==> src/rtl/seq_fetch.sv <==
// Program-fetch controller for the Seq sequencer: fetches 12-bit words from a
// 1-cycle synchronous program memory and issues them to Seq. Optional watchdog: SEQ_FETCH_WATCHDOG_EN.
module seq_fetch #(
    parameter logic [7:0] StartAddr = 8'h00,
    parameter logic [7:0] StepLimit = 8'hFF
) (
    input  logic        clock,
    input  logic        reset,
    input  logic        start,
    input  logic        abort,
    input  logic [11:0] mem_data,
    input  logic [7:0]  next,
    output logic [7:0]  mem_addr,
    output logic        mem_rd,
    output logic [11:0] inst,
    output logic        inst_en,
    output logic        busy,
    output logic        done,
    output logic        error,
    output logic [7:0]  count
);

    typedef enum logic [2:0] {
        IDLE,
        FETCH,
        DECODE,
        ISSUE,
        SETTLE
    } state_t;

    localparam logic [3:0] OpHalt = 4'hF;

    state_t     state;
    logic [7:0] pc;
    logic       is_halt;
    logic       run_accept;

    assign is_halt    = (mem_data[11:8] == OpHalt);
    assign run_accept = (state == IDLE) && start && !abort;

    // The address bus simply follows pc so it rests at StartAddr out of reset.
    assign mem_addr = pc;
    assign mem_rd   = (state == FETCH);
    assign busy     = (state != IDLE);

`ifdef SEQ_FETCH_WATCHDOG_EN
    logic wd_trip;
    assign wd_trip = (state == DECODE) && !abort && !is_halt && (count == StepLimit);

    always_ff @(posedge clock or posedge reset) begin
        if (reset) begin
            error <= 1'b0;
        end else if (run_accept) begin
            error <= 1'b0;
        end else if (wd_trip) begin
            error <= 1'b1;
        end
    end
`else
    logic unused_step_limit;
    assign unused_step_limit = ^StepLimit;
    assign error = 1'b0;
`endif

    always_ff @(posedge clock or posedge reset) begin
        if (reset) begin
            state   <= IDLE;
            pc      <= StartAddr;
            inst    <= '0;
            inst_en <= 1'b0;
            done    <= 1'b0;
            count   <= '0;
        end else begin
            inst_en <= 1'b0;
            done    <= 1'b0;
            case (state)
                IDLE: begin
                    if (run_accept) begin
                        state <= FETCH;
                        pc    <= StartAddr;
                        count <= '0;
                    end
                end
                FETCH: begin
                    state <= abort ? IDLE : DECODE;
                end
                DECODE: begin
                    // Abort outranks a halt word: no done pulse on an aborted run.
                    if (abort) begin
                        state <= IDLE;
                    end else if (is_halt) begin
                        done  <= 1'b1;
                        state <= IDLE;
`ifdef SEQ_FETCH_WATCHDOG_EN
                    end else if (count == StepLimit) begin
                        state <= IDLE;
`endif
                    end else begin
                        inst    <= mem_data;
                        inst_en <= 1'b1;
                        state   <= ISSUE;
                    end
                end
                ISSUE: begin
`ifdef SEQ_FETCH_WATCHDOG_EN
                    if (count != StepLimit) begin
                        count <= count + 8'd1;
                    end
`else
                    count <= count + 8'd1;
`endif
                    state <= abort ? IDLE : SETTLE;
                end
                SETTLE: begin
                    if (abort) begin
                        state <= IDLE;
                    end else begin
                        pc    <= next;
                        state <= FETCH;
                    end
                end
                default: begin
                    state <= IDLE;
                end
            endcase
        end
    end

endmodule

==> config.mk <==
export PLATFORM = ihp-sg13g2
export DESIGN_NAME = seq_fetch
export DESIGN_NICKNAME = d
export VERILOG_FILES = /design/src/rtl/seq_fetch.sv
export SDC_FILE = /design/constraint.sdc
export NUM_CORES = 1
export LEC_CHECK = 0
export BUFFER_PORTS_ARGS = -buffer_cell sg13g2_buf_2
export CAP_MARGIN = 20
export CORE_AREA = 25 25 114 117
export DETAILED_ROUTE_END_ITERATION = 16
export DIE_AREA = 0 0 139 142
export SYNTH_ARGS = -nofsm -noshare
export SYNTH_HDL_FRONTEND = slang
export SYNTH_SLANG_ARGS = --single-unit
export TNS_END_PERCENT = 1
==> constraint.sdc <==
create_clock -name clock -period 1.55 [get_ports clock]
set_input_delay 0.2325 -clock clock [delete_from_list [all_inputs] [get_ports clock]]
set_output_delay 0.2325 -clock clock [all_outputs]
set_load 0.03 [all_outputs]
# --- Word level (Yosys, flattened, before mapping) ---
# Index checks and enable logic that the tools add are counted.
totals:
  word_cells: 43
  output_inout_bits: 33
  in_bits: 24
  regBits: 33
classes:
  muxes: 17
  bitwise: 2
  n_addsub: 1
  reduce_logical: 10
  n_eq_ne: 7
op_table:
  columns: ["cell", "n"]
  rows:
  - ["$pmux W8 S2", 2]
  - ["$mux W8", 2]
  - ["$pmux W3 S5", 1]
  - ["$add A8 B1 Y8 const B", 1]
  - ["$mux W1", 7]
  - ["$eq A3 B2 Y1 const B", 2]
  - ["$mux W2", 3]
  - ["$mux W3", 2]
  - ["$reduce_and A3 Y1", 2]
  - ["$eq A4 B4 Y1 const B", 1]
  - ["$ne A2 B2 Y1 const B", 2]
  - ["$reduce_bool A2 Y1", 2]
  - ["$eq A3 B1 Y1 const B", 1]
  - ["$eq A3 B3 Y1 const B", 1]
  - ["$logic_not A3 Y1", 1]
  - ["$reduce_bool A3 Y1", 1]
  - ["$logic_and A1 B1 Y1", 2]
  - ["$not A1 Y1", 2]
  - ["$reduce_and A2 Y1", 1]
  - ["$logic_not A1 Y1", 1]

# --- Longest topological paths before layout ---
# Gate-level depths: netlist of run 1.
logic_depth:
  word_depth: 5
  mapped_depth: 6
  mapped_depth_nobuf: 4

# --- Least setup slack after synthesis of run 1 ---
# Ideal clock, no wire load.
synth_path:
  kind: "register -> register"
  start: "register count[0]"
  end: "register count[7]"
  stages_incl_launch_ff: 5
  period_less_slack_ns: 1.010
  setup_time_ns: 0.120
  setup_slack_ns: 0.540
  n_path_buf: 0
  arrival_ns: 0.890
  required_time_ns: 1.430
  path_cell_list: "dfrbpq_1 > and4_1 > and4_1 > a221oi_1 > nand2b_1"
synth_via:
  elab_chain_cells: 2
synth_rtl:
  columns: ["item", "line", "source"]
  rows:
  - ["from (decl)", "20", "output logic [7:0] count"]
  - ["from (signal assigned)", "110", "count <= count + 8'd1;"]
  - ["$add A8 B1 Y8", "110", null]
  - ["$pmux W8 S2", "76", "case (state)"]
# Every way passes these cells.
# A chain may end at the register's enable or synchronous reset.

# --- Final worst setup path of run 1 ---
layout_path:
  start: "register state[0]"
  end: "output mem_rd"
layout_via:
  elab_chain_cells: 1
layout_rtl:
  columns: ["item", "line", "source"]
  rows:
  - ["from (decl)", "33", "state_t state;"]
  - ["from (signal assigned)", "85", "state <= abort ? IDLE : DECODE;"]
  - ["from (signal assigned)", "112", "state <= abort ? IDLE : SETTLE;"]
  - ["$eq A3 B1 Y1", "43", "assign mem_rd = (state == FETCH);"]
  - ["to (decl)", "14", "output logic mem_rd,"]
# Every way passes these cells.

==> key figures, run 1 <==
Outcome
  • Outcome: finished clean

Timing
  • Fin crit share: 0.782
  • Setup TNS: 0 ns
  • Max-fanout violation count: 0
  • Setup Skew: 0.00478 ns
  • RSZ-0062 raised after global routing: no
  • Peak Freq: 825 MHz
  • Final hold vios: 0
  • Worst rel slew slack: 0.890
  • Final setup viols: 0
  • Hold WS: 0.156 ns
  • Min Tclk post-route: 1.21 ns
  • Final Max Slew Viols: 0
  • Worst-Margin Slew: 0.276 ns

Place
  • DP Wirelength: 4.64 mm
  • GPL Wtd Cong: 0.519
  • Port buffer count: 55

Pwr
  • Maximum vdd ir drop: 2.57 mV
  • Comb pwr share: 0.184
  • Flop pwr share: 0.619
  • Switching power: 504 uW
  • Internal: 1730 uW
  • PD cells: 662 nW/um2
  • Clock power share: 0.197
  • Leakage power: 0.283 uW
  • Switch share: 0.226

Floorplan
  • Die Ht: 142 um
  • Taps Inserted: 0
  • Horiz. Die Dim: 139 um
  • Initial Util: 0.350
  • IO Count: 57
  • Area of the core: 7680 um2
  • Row count: 23
  • Die area: 19700 um2

Worst setup path
  • Reg-to-Reg Start: state[0]
  • Worst path depth: 4
  • R2R cell count: 5
  • Worst path required time: 1.32 ns
  • Critical path's slowest cell: dfrbpq_1
  • Crit path to: mem_rd
  • Crit Path Max Fanout: 6
  • CP arrival: 0.98 ns
  • CP top delay family: buffers and inverters
  • R2R Path End: count[2]
  • CP endpoint kind: output pin
  • Crit path kind: flop to output pin
  • Flop2flop setup slack: 0.43 ns
  • Crit. Startpoint: state[0]
  • Slowest stage delay, CP: 0.23 ns
  • Crit path buffers/inverters: 2
  • Worst-path cell chain: buf_1, nor2b_1, and2_1, buf_2
  • Crit path launch type: flop

Detailed routing
  • Vias: 1168
  • Mean number of vias per cell: 5.41
  • Iteration-0 DRC Markers: 37
  • Final WL: 5.80 mm
  • Post-route DRC: 0
  • Metal3 wire len: 2.43 mm
  • Number of detailed-route iterations in the first pass: 4
  • WL Metal2: 3.36 mm
  • DR WL Metal4: 10 um
  • Antenna-violating nets left: 0
  • Wire per inst: 26.8 um

Min path
  • Worst min-delay path category: input port to flop

Cells and area
  • Final core utilization: 0.439
  • FILL cells: 484
  • Diodes inserted: 0
  • Final net count: 235
  • Synthesis-to-finish area growth: 25.3%
  • Area of the multi-input gates: 943 um2
  • FF/Latch Area: 1620 um2
  • Fraction of layout cells with a size suffix above 1: 0.310

CTS
  • CTS clk-pin slew, worst paths: 0.04 ns
  • CTS buffer count: 9
  • Postcts setup bufs: 0
  • Hold buffers post-CTS: 0
  • Root buffer cell: buf_4
  • Clk sink count: 33
  • H-tree depth: 3
  • CTS tree: done
  • Clock Latency Late Sink: 0.22 ns
  • Clk buf depth: 2
  • Gates resized, CTS repair: 0

GRT
  • GRT overflow: 0
  • Antenna violations before repair: 0
  • Largest net degree at the start of global routing: 9
  • First-pass GRT wire length: 8.64 mm
  • Vias in the first global route: 1238
  • GRT Total Usage: 0.0417

Logic synthesis
  • Netlist cell types: 26
  • Synth area leaders: dfrbpq_1 (60%), mux2_1 (7.4%), nand2_1 (5.9%)
  • Yosys reg bits: 33
  • Cell taking the most area after synthesis: dfrbpq_1
  • Syn_nets: 162
  • Synthesized cell area: 2690 um2
  • Sequential share of the synthesized area: 0.601
  • Syn_area_per_cell: 19.5 um2
  • Syn Inst Count: 138
  • Top-area cell type share of the netlist area: 0.601
  • Ys Warns: 1

Job
  • MaxCap Viol Count: 0
[synthesized netlist by cell type, drive strengths merged]
| cell type | n |
|---|---|
| a21oi | 5 |
| nand3b | 2 |
| nor2b | 4 |
| and2 | 4 |
| xnor2 | 2 |
| o21ai | 17 |
| dfrbpq | 33 |
| nand2 | 22 |
| buf | 7 |
| nand3 | 4 |
| or4 | 1 |
| nor3 | 1 |
| nor2 | 8 |
| inv | 6 |
| a22oi | 2 |
| and4 | 2 |
| a221oi | 1 |
| mux2 | 12 |
| nand2b | 2 |
| tielo | 1 |
| nor4 | 1 |
| nand4 | 1 |
[per-layer routing]
metal	track usage	vias to the layer above	share of wire
Metal5	0	-	0
Metal4	0	0	0.0017
Metal3	0.0630	5	0.42
Metal2	0.110	519	0.58
Metal1	-	644	-
[worst min path at each step]
stage,slack (ns),end,depth (start not counted),from
after floorplan,0.29,state[0],1,abort
after global placement,0.27,mem_addr[2],2,mem_addr[2]
after detailed placement,0.27,mem_addr[7],2,mem_addr[7]
after CTS,0.15,state[0],2,abort
after global routing,0.14,state[0],2,abort
final,0.16,state[0],2,abort
[layout make-up]
cell class              count  area share
flip-flops and latches     33       0.480
multi-input cells          91       0.280
repair buffers             69       0.178
clock buffers               9      0.0388
clock inverters             7      0.0113
inverters                   6     0.00969
tie cells                   1     0.00215
[power groups by stage]
stage	Clock (uW)	Combinational [uW]	Sequential [uW]
finish	440	409	1380
global route	492	443	1390
CTS	452	420	1380
detailed placement	0	417	1400
global placement	0	419	1390
floorplan	0	124	1520
[worst reg2reg max path: stages (launching register included)]
cell,delay (ns)
dfrbpq_1,0.21
buf_1,0.14
nor4_2,0.21
a22oi_1,0.23
o21ai_1,0.15
o21ai_1,0.06
[flip-flops by register name (all words and copies together) (netlist names)]
register  flops
inst         12
inst_en       1
count         8
state         3
done          1
mem_addr      8
[cells by family after synthesis]
logic type / Yosys count / synth area share
other: 1 / 0.00270
xor gates and xnor gates: 2 / 0.0108
buffers and inverters: 13 / 0.0452
AOI/OAI and AO/OA: 25 / 0.0877
muxes: 12 / 0.0816
and+or+nand+nor: 52 / 0.171
DFF: 33 / 0.601
[cell usage in the layout (no fill, tap or decap), types with 2 or more instances in the layout]
cell,netlist,final
a22oi_1,2,2
nand2b_1,2,2
nor2b_1,3,3
nand3_1,4,4
and2_1,4,4
nand3b_1,2,2
o21ai_1,17,17
dfrbpq_1,33,33
mux2_1,11,11
buf_1,2,14
nand2_1,22,22
buf_2,3,55
a21oi_1,5,5
and4_1,2,2
nor2_1,8,8
buf_4,0,9
xnor2_1,2,2
inv_1,6,13
[through the flow]
step	area, um2	setup WS (ns)	total power, uW	cells
2_1_floorplan	2690	0.538	1640	138
3_3_place_gp	3200	0.437	1810	200
3_5_place_dp	3200	0.419	1810	200
4_1_cts	3370	0.316	2250	216
5_1_grt	3370	0.243	2330	216
6_report	3370	0.337	2230	216
No activity file was read; power rests on OpenSTA's default activity.
==> inputs of run 2 (changes only) <==
--- a/config.mk
+++ b/config.mk
@@ -5,11 +5,12 @@
 export SDC_FILE = /design/constraint.sdc
 export NUM_CORES = 1
 export LEC_CHECK = 0
+export ABC_AREA = 1
 export BUFFER_PORTS_ARGS = -buffer_cell sg13g2_buf_2
 export CAP_MARGIN = 20
-export CORE_AREA = 25 25 114 117
+export CORE_AREA = 25 25 113 116
 export DETAILED_ROUTE_END_ITERATION = 16
-export DIE_AREA = 0 0 139 142
+export DIE_AREA = 0 0 138 141
 export SYNTH_ARGS = -nofsm -noshare
 export SYNTH_HDL_FRONTEND = slang
 export SYNTH_SLANG_ARGS = --single-unit
==> constraint.sdc (replaced) <==
create_clock -name clock -period 1.2 [get_ports clock]
set_input_delay 0.18 -clock clock [delete_from_list [all_inputs] [get_ports clock]]
set_output_delay 0.18 -clock clock [all_outputs]
set_load 0.03 [all_outputs]
==> key figures, run 2 <==
Floorplan
  • Die Ht: 141 um (was 142 um)
  • Horiz. Die Dim: 138 um (was 139 um)
  • Row count: 23 (unchanged)
  • IO Count: 57 (unchanged)
  • Taps Inserted: 0 (unchanged)
  • Area of the core: 7600 um2 (was 7680 um2)
  • Die area: 19500 um2 (was 19700 um2)
  • Initial Util: 0.348 (was 0.350)

Worst setup path
  • CP arrival: 1.17 ns (was 0.98 ns)
  • Slowest stage delay, CP: 0.23 ns (about the same)
  • CP most frequent cell: buf_2
  • Crit path buffers/inverters: 2 (unchanged)
  • CP top delay family: simple AND/OR/NAND/NOR gates (was buffers and inverters)
  • Crit Path Max Fanout: 8 (was 6)
  • Crit path kind: flop to flop (was flop to output pin)
  • Critical path's slowest cell: dfrbpq_1 (unchanged)
  • CP endpoint kind: flop (was output pin)
  • Crit path launch type: flop (unchanged)
  • Worst-path cell chain: nand4_1, nor2b_1, buf_2, buf_2, nand2_1, o21ai_1 (was buf_1, nor2b_1, and2_1, buf_2)
  • Worst path required time: 1.29 ns (was 1.32 ns)

CTS
  • CTS tree: done (unchanged)
  • Clock Latency Late Sink: 0.21 ns (was 0.22 ns)
  • Root buffer cell: buf_4 (unchanged)
  • Clk sink count: 33 (unchanged)
  • Gates resized, CTS repair: 0 (unchanged)
  • Postcts setup bufs: 0 (unchanged)
  • CTS clk-pin slew, worst paths: 0.04 ns (about the same)
  • CTS buffer count: 9 (unchanged)
  • H-tree depth: 3 (unchanged)
  • Hold buffers post-CTS: 0 (unchanged)
  • Clk buf depth: 2 (unchanged)

Job
  • MaxCap Viol Count: 0 (unchanged)

Timing
  • Final setup viols: 0 (unchanged)
  • Worst-Margin Slew: 0.206 ns (was 0.276 ns)
  • Peak Freq: 927 MHz
  • Fin crit share: 0.899
  • Max-fanout violation count: 0 (unchanged)
  • Setup Skew: 0.00313 ns (was 0.00478 ns)
  • Hold WS: 0.0952 ns (was 0.156 ns)
  • Final Max Slew Viols: 0 (unchanged)
  • Worst rel slew slack: 0.918 (was 0.890)
  • Setup TNS: 0 ns (unchanged)
  • Final hold vios: 0 (unchanged)
  • RSZ-0062 raised after global routing: no (unchanged)
  • Min Tclk post-route: 1.08 ns

Logic synthesis
  • Syn Inst Count: 159 (was 138)
  • Syn_area_per_cell: 16.6 um2 (was 19.5 um2)
  • Netlist cell types: 20 (was 26)
  • Top-area cell type share of the netlist area: 0.611 (was 0.601)
  • Syn_nets: 183 (was 162)
  • Top-count cell post-synth: dfrbpq_1 (unchanged)
  • Ys Warns: 1 (unchanged)
  • Synthesized cell area: 2650 um2 (was 2690 um2)
  • Synth top cells by count: dfrbpq_1 (33), inv_1 (32), o21ai_1 (27), nand2_1 (18), nand3_1 (14) (was dfrbpq_1 (33), nand2_1 (22), o21ai_1 (17), mux2_1 (11), nor2_1 (8))
  • Main flop type after synthesis: dfrbpq_1 (unchanged)
  • Synth area leaders: dfrbpq_1 (61%), o21ai_1 (9.3%), inv_1 (6.6%) (was dfrbpq_1 (60%), mux2_1 (7.4%), nand2_1 (5.9%))
  • Yosys reg bits: 33 (unchanged)
  • Sequential share of the synthesized area: 0.611 (was 0.601)
  • Cell taking the most area after synthesis: dfrbpq_1 (unchanged)

Cells and area
  • Finished Layout Cells: 240 (was 216)
  • Fraction of layout cells with a size suffix above 1: 0.317 (was 0.310)
  • Commonest non-fill, non-tap cell in the layout: buf_2 (unchanged)
  • Diodes inserted: 0 (unchanged)
  • Max reg flops: 12 (unchanged)
  • Synthesis-to-finish area growth: 27.5% (was 25.3%)
  • Final net count: 259 (was 235)
  • Most frequent cells in the layout: buf_2 (60), inv_1 (39), dfrbpq_1 (33) (was buf_2 (55), dfrbpq_1 (33), nand2_1 (22))
  • Top reg by flops: inst (unchanged)

Place
  • GPL Wtd Cong: 0.499 (was 0.519)
  • DP Wirelength: 4.55 mm (was 4.64 mm)
  • Inst Count DP: 224 (was 200)
  • Port buffer count: 55 (unchanged)

Pwr
  • Maximum vdd ir drop: 12.1 mV (was 2.57 mV)
  • Leakage power: 0.278 uW (was 0.283 uW)
  • PD cells: 1050 nW/um2 (was 662 nW/um2)

Detailed routing
  • WL Metal2: 3.15 mm (was 3.36 mm)
  • Mean number of vias per cell: 5.00 (was 5.41)
  • Vias: 1200 (was 1168)
  • Wire per inst: 23.1 um (was 26.8 um)
  • Antenna-violating nets left: 0 (unchanged)
  • Metal3 wire len: 2.31 mm (was 2.43 mm)
  • Iteration-0 DRC Markers: 66 (was 37)
  • Number of detailed-route iterations in the first pass: 4 (unchanged)
  • Post-route DRC: 0 (unchanged)
  • Final WL: 5.53 mm (was 5.80 mm)
  • DR WL Metal4: 72 um (was 10 um)

GRT
  • Antenna violations before repair: 0 (unchanged)
  • GRT overflow: 0 (unchanged)
  • Vias in the first global route: 1299 (was 1238)
  • GRT Total Usage: 0.0398 (was 0.0417)
  • First-pass GRT wire length: 8.37 mm (was 8.64 mm)
  • Largest net degree at the start of global routing: 9 (unchanged)

Outcome
  • Outcome: finished clean (unchanged)

Min path
  • Worst min-delay path category: input port to flop (unchanged)
## run 2: cell types whose count changed after synthesis, moves of 2 or more
cell,previous run,this run
inv_1,6,32
mux2_1,11,0
nand3_1,4,14
o21ai_1,17,27
and2_1,4,0
nand2_1,22,18
nor3_2,0,3
a22oi_1,2,0
and4_1,2,0
nand2_2,0,2
nand2b_1,2,0
nand4_1,1,3
xnor2_1,2,0
## run 2: cell type report
| type | count | area (um2) |
|---|---|---|
| fill | 475 | 4220 |
| sequential | 33 | 1620 |
| multi-input combinational | 86 | 771 |
| timing repair buffer | 70 | 617 |
| inverter | 34 | 192 |
| clock buffer | 9 | 131 |
| clock inverter | 7 | 38.1 |
| tie | 1 | 7.26 |
## run 2: worst paths after layout
check	start	end	slack, ns	cells after the start
setup reg to reg	state[1]	inst[0]	0.12	6
setup / recovery	state[1]	inst[0]	0.12	6
hold reg to reg	inst[9]	inst[9]	0.29	2
max in group asynchronous	reset	mem_addr[2]	0.54	4
min in group asynchronous	reset	inst[4]	0.32	2
hold / removal	abort	state[2]	0.1	2
## run 2: cell families (layout without fill, tap and decap cells)
group	Yosys count	in the layout	synth area share
compound gates	34	34	0.118
buf+inv	39	120	0.0947
flops	33	33	0.611
other cells	1	1	0.00274
simple gates	52	52	0.174
## run 2: through the flow
step	worst slack (ns)	instance area, um2	total power [uW]	utilization
2_1_floorplan	0.240	2650	2650	-
3_3_place_gp	0.163	3200	3020	0.422
3_5_place_dp	0.0543	3200	3030	0.422
4_1_cts	0.106	3370	3600	0.444
5_1_grt	0.00280	3370	3750	0.444
6_report	0.121	3370	3540	0.444
## run 2: worst reg2reg max path, delay by kind of cell, from the launching register on
family	cells	stage delay, ns
flops	1	0.23
buf+inv	2	0.28
simple gates	3	0.39
compound gates	1	0.04
## run 2: power breakdown
group,internal [uW],total [uW],switching [uW]
clock,292,555,263
sequential,1910,2030,115
combinational,334,961,626
total,2540,3540,1000
## run 2: routing by layer
metal | global-route usage | part of all wire | vias to the layer above
Metal4 | 0 | 0.013 | 0
Metal2 | 0.105 | 0.57 | 503
Metal1 | - | - | 687
Metal5 | 0 | 0 | -
Metal3 | 0.0602 | 0.42 | 10
==> inputs of run 3 (changes only) <==
--- a/config.mk
+++ b/config.mk
@@ -6,7 +6,8 @@
 export NUM_CORES = 1
 export LEC_CHECK = 0
 export ABC_AREA = 1
-export BUFFER_PORTS_ARGS = -buffer_cell sg13g2_buf_2
+export ABC_CLOCK_PERIOD_IN_PS = 1200
+export BUFFER_PORTS_ARGS = -buffer_cell sg13g2_buf_1
 export CAP_MARGIN = 20
 export CORE_AREA = 25 25 113 116
 export DETAILED_ROUTE_END_ITERATION = 16
==> key figures, run 3 (synthesized netlist as in run 2, its figures left out) <==
Pwr
  • Switching power: 1010 uW (was 1000 uW)
  • Flop pwr share: 0.581 (was 0.572)
  • Comb pwr share: 0.257 (was 0.271)
  • Internal: 2470 uW (was 2540 uW)
  • Leakage power: 0.277 uW (was 0.278 uW)
  • Clock power share: 0.162 (was 0.157)
  • PD cells: 1060 nW/um2 (was 1050 nW/um2)
  • Maximum vdd ir drop: 9.01 mV (was 12.1 mV)
  • Switch share: 0.290 (was 0.284)

CTS
  • H-tree depth: 3 (unchanged)
  • CTS clk-pin slew, worst paths: 0.04 ns (about the same)
  • Root buffer cell: buf_4 (unchanged)
  • Clk buf depth: 2 (unchanged)
  • Clk sink count: 33 (unchanged)
  • CTS buffer count: 9 (unchanged)
  • Hold buffers post-CTS: 0 (unchanged)
  • Postcts setup bufs: 0 (unchanged)
  • CTS tree: done (unchanged)
  • Clock Latency Late Sink: 0.22 ns (was 0.21 ns)
  • Gates resized, CTS repair: 0 (unchanged)

Cells and area
  • Commonest non-fill, non-tap cell in the layout: buf_1 (was buf_2)
  • Fraction of layout cells with a size suffix above 1: 0.0750 (was 0.317)
  • Synthesis-to-finish area growth: 24.1% (was 27.5%)
  • Final net count: 259 (unchanged)
  • Top reg by flops: inst (unchanged)
  • Diodes inserted: 0 (unchanged)
  • Most frequent cells in the layout: buf_1 (68), inv_1 (39), dfrbpq_1 (33) (was buf_2 (60), inv_1 (39), dfrbpq_1 (33))
  • Final core utilization: 0.432 (was 0.444)
  • Max reg flops: 12 (unchanged)

Timing
  • Max-fanout violation count: 0 (unchanged)
  • Peak Freq: 946 MHz (was 927 MHz)
  • Final Max Slew Viols: 0 (unchanged)
  • Setup TNS: 0 ns (unchanged)
  • Min Tclk post-route: 1.06 ns (was 1.08 ns)
  • Worst-Margin Slew: 0.230 ns (was 0.206 ns)
  • Final setup viols: 0 (unchanged)
  • Setup Skew: 0.00457 ns (was 0.00313 ns)
  • Final hold vios: 0 (unchanged)
  • RSZ-0062 raised after global routing: no (unchanged)
  • Fin crit share: 0.881 (was 0.899)
  • Final WS setup: 0.143 ns (was 0.121 ns)
  • Worst rel slew slack: 0.908 (was 0.918)

Floorplan
  • Area of the core: 7600 um2 (unchanged)
  • Horiz. Die Dim: 138 um (unchanged)
  • Taps Inserted: 0 (unchanged)
  • Row count: 23 (unchanged)
  • Die area: 19500 um2 (unchanged)
  • IO Count: 57 (unchanged)
  • Initial Util: 0.348 (unchanged)
  • Die Ht: 141 um (unchanged)

Detailed routing
  • Wire per inst: 23.1 um (about the same)
  • Post-route DRC: 0 (unchanged)
  • Final WL: 5.54 mm (was 5.53 mm)
  • WL Metal2: 3.16 mm (was 3.15 mm)
  • Iteration-0 DRC Markers: 60 (was 66)
  • Metal3 wire len: 2.30 mm (was 2.31 mm)
  • Antenna-violating nets left: 0 (unchanged)
  • Mean number of vias per cell: 5.17 (was 5.00)
  • Vias: 1241 (was 1200)
  • Number of detailed-route iterations in the first pass: 4 (unchanged)
  • DR WL Metal4: 84 um (was 72 um)

Worst setup path
  • Critical path's slowest cell: dfrbpq_1 (unchanged)
  • CP endpoint kind: flop (unchanged)
  • Slowest stage delay, CP: 0.23 ns (about the same)
  • Worst path required time: 1.29 ns (about the same)
  • Worst-path cell chain: nand4_1, nor2b_1, buf_8, buf_1, nand2_1, o21ai_1 (was nand4_1, nor2b_1, buf_2, buf_2, nand2_1, o21ai_1)
  • Crit path buffers/inverters: 2 (unchanged)
  • CP top delay family: simple AND/OR/NAND/NOR gates (unchanged)
  • Crit path launch type: flop (unchanged)
  • CP arrival: 1.15 ns (was 1.17 ns)
  • Crit path kind: flop to flop (unchanged)
  • Crit Path Max Fanout: 8 (unchanged)

Place
  • Port buffer count: 55 (unchanged)
  • GPL Wtd Cong: 0.500 (was 0.499)
  • DP Wirelength: 4.52 mm (was 4.55 mm)
  • Placement Setup Slack: 0.0874 ns (was 0.0543 ns)

GRT
  • First-pass GRT wire length: 8.45 mm (was 8.37 mm)
  • GRT overflow: 0 (unchanged)
  • GRT Total Usage: 0.0408 (was 0.0398)
  • Largest net degree at the start of global routing: 9 (unchanged)
  • Antenna violations before repair: 0 (unchanged)
  • Vias in the first global route: 1273 (was 1299)

Outcome
  • Outcome: finished clean (unchanged)

Job
  • MaxCap Viol Count: 0 (unchanged)

Min path
  • Worst min-delay path category: input port to flop (unchanged)
-- run 3: through the flow --
step	hold WS, ns	area [um2]	cells	total power [uW]
after global placement	0.285	3110	224	2950
after global routing	0.0849	3280	240	3680
after floorplan	0.236	2650	159	2650
final	0.0967	3280	240	3480
after CTS	0.0889	3280	240	3540
after detailed placement	0.286	3110	224	2960
-- run 3: metal layers --
metal / global-route usage / vias to the layer above / share of wire
Metal2: 0.110 / 539 / 0.57
Metal5: 0 / - / 0
Metal4: 0 / 0 / 0.015
Metal1: - / 690 / -
Metal3: 0.0597 / 12 / 0.41
-- run 3: layout make-up --
cell class              instances  area [um2]
fillers                       496        4310
clock buffers                   9         131
repair buffers                 70         526
flip-flops and latches         33        1620
inverters                      34         192
multi-input cells              86         771
clock inverters                 7        38.1
tie cells                       1        7.26
-- run 3: worst reg2reg max path, stage by stage, from the launching register on --
cell	delay (ns)
dfrbpq_1	0.23
nand4_1	0.18
nor2b_1	0.15
buf_8	0.12
buf_1	0.14
nand2_1	0.07
o21ai_1	0.04
-- run 3: power groups by stage --
stage	logic, uW	clock network [uW]	registers, uW
after floorplan	370	0	2280
after global placement	908	0	2040
after detailed placement	921	0	2040
after CTS	928	587	2020
after global routing	1000	635	2050
final	895	564	2020
-- run 3: path summary, 6_finish.rpt --
check / startpoint / endpoint / slack [ns] / cells past startpoint
min in group asynchronous: reset / inst[10] / 0.30 / 2
setup / recovery: state[1] / inst[8] / 0.14 / 6
hold / removal: abort / state[2] / 0.1 / 2
max in group asynchronous: reset / count[7] / 0.60 / 3
hold reg to reg: mem_addr[5] / mem_addr[5] / 0.30 / 2
setup reg to reg: state[1] / inst[8] / 0.14 / 6
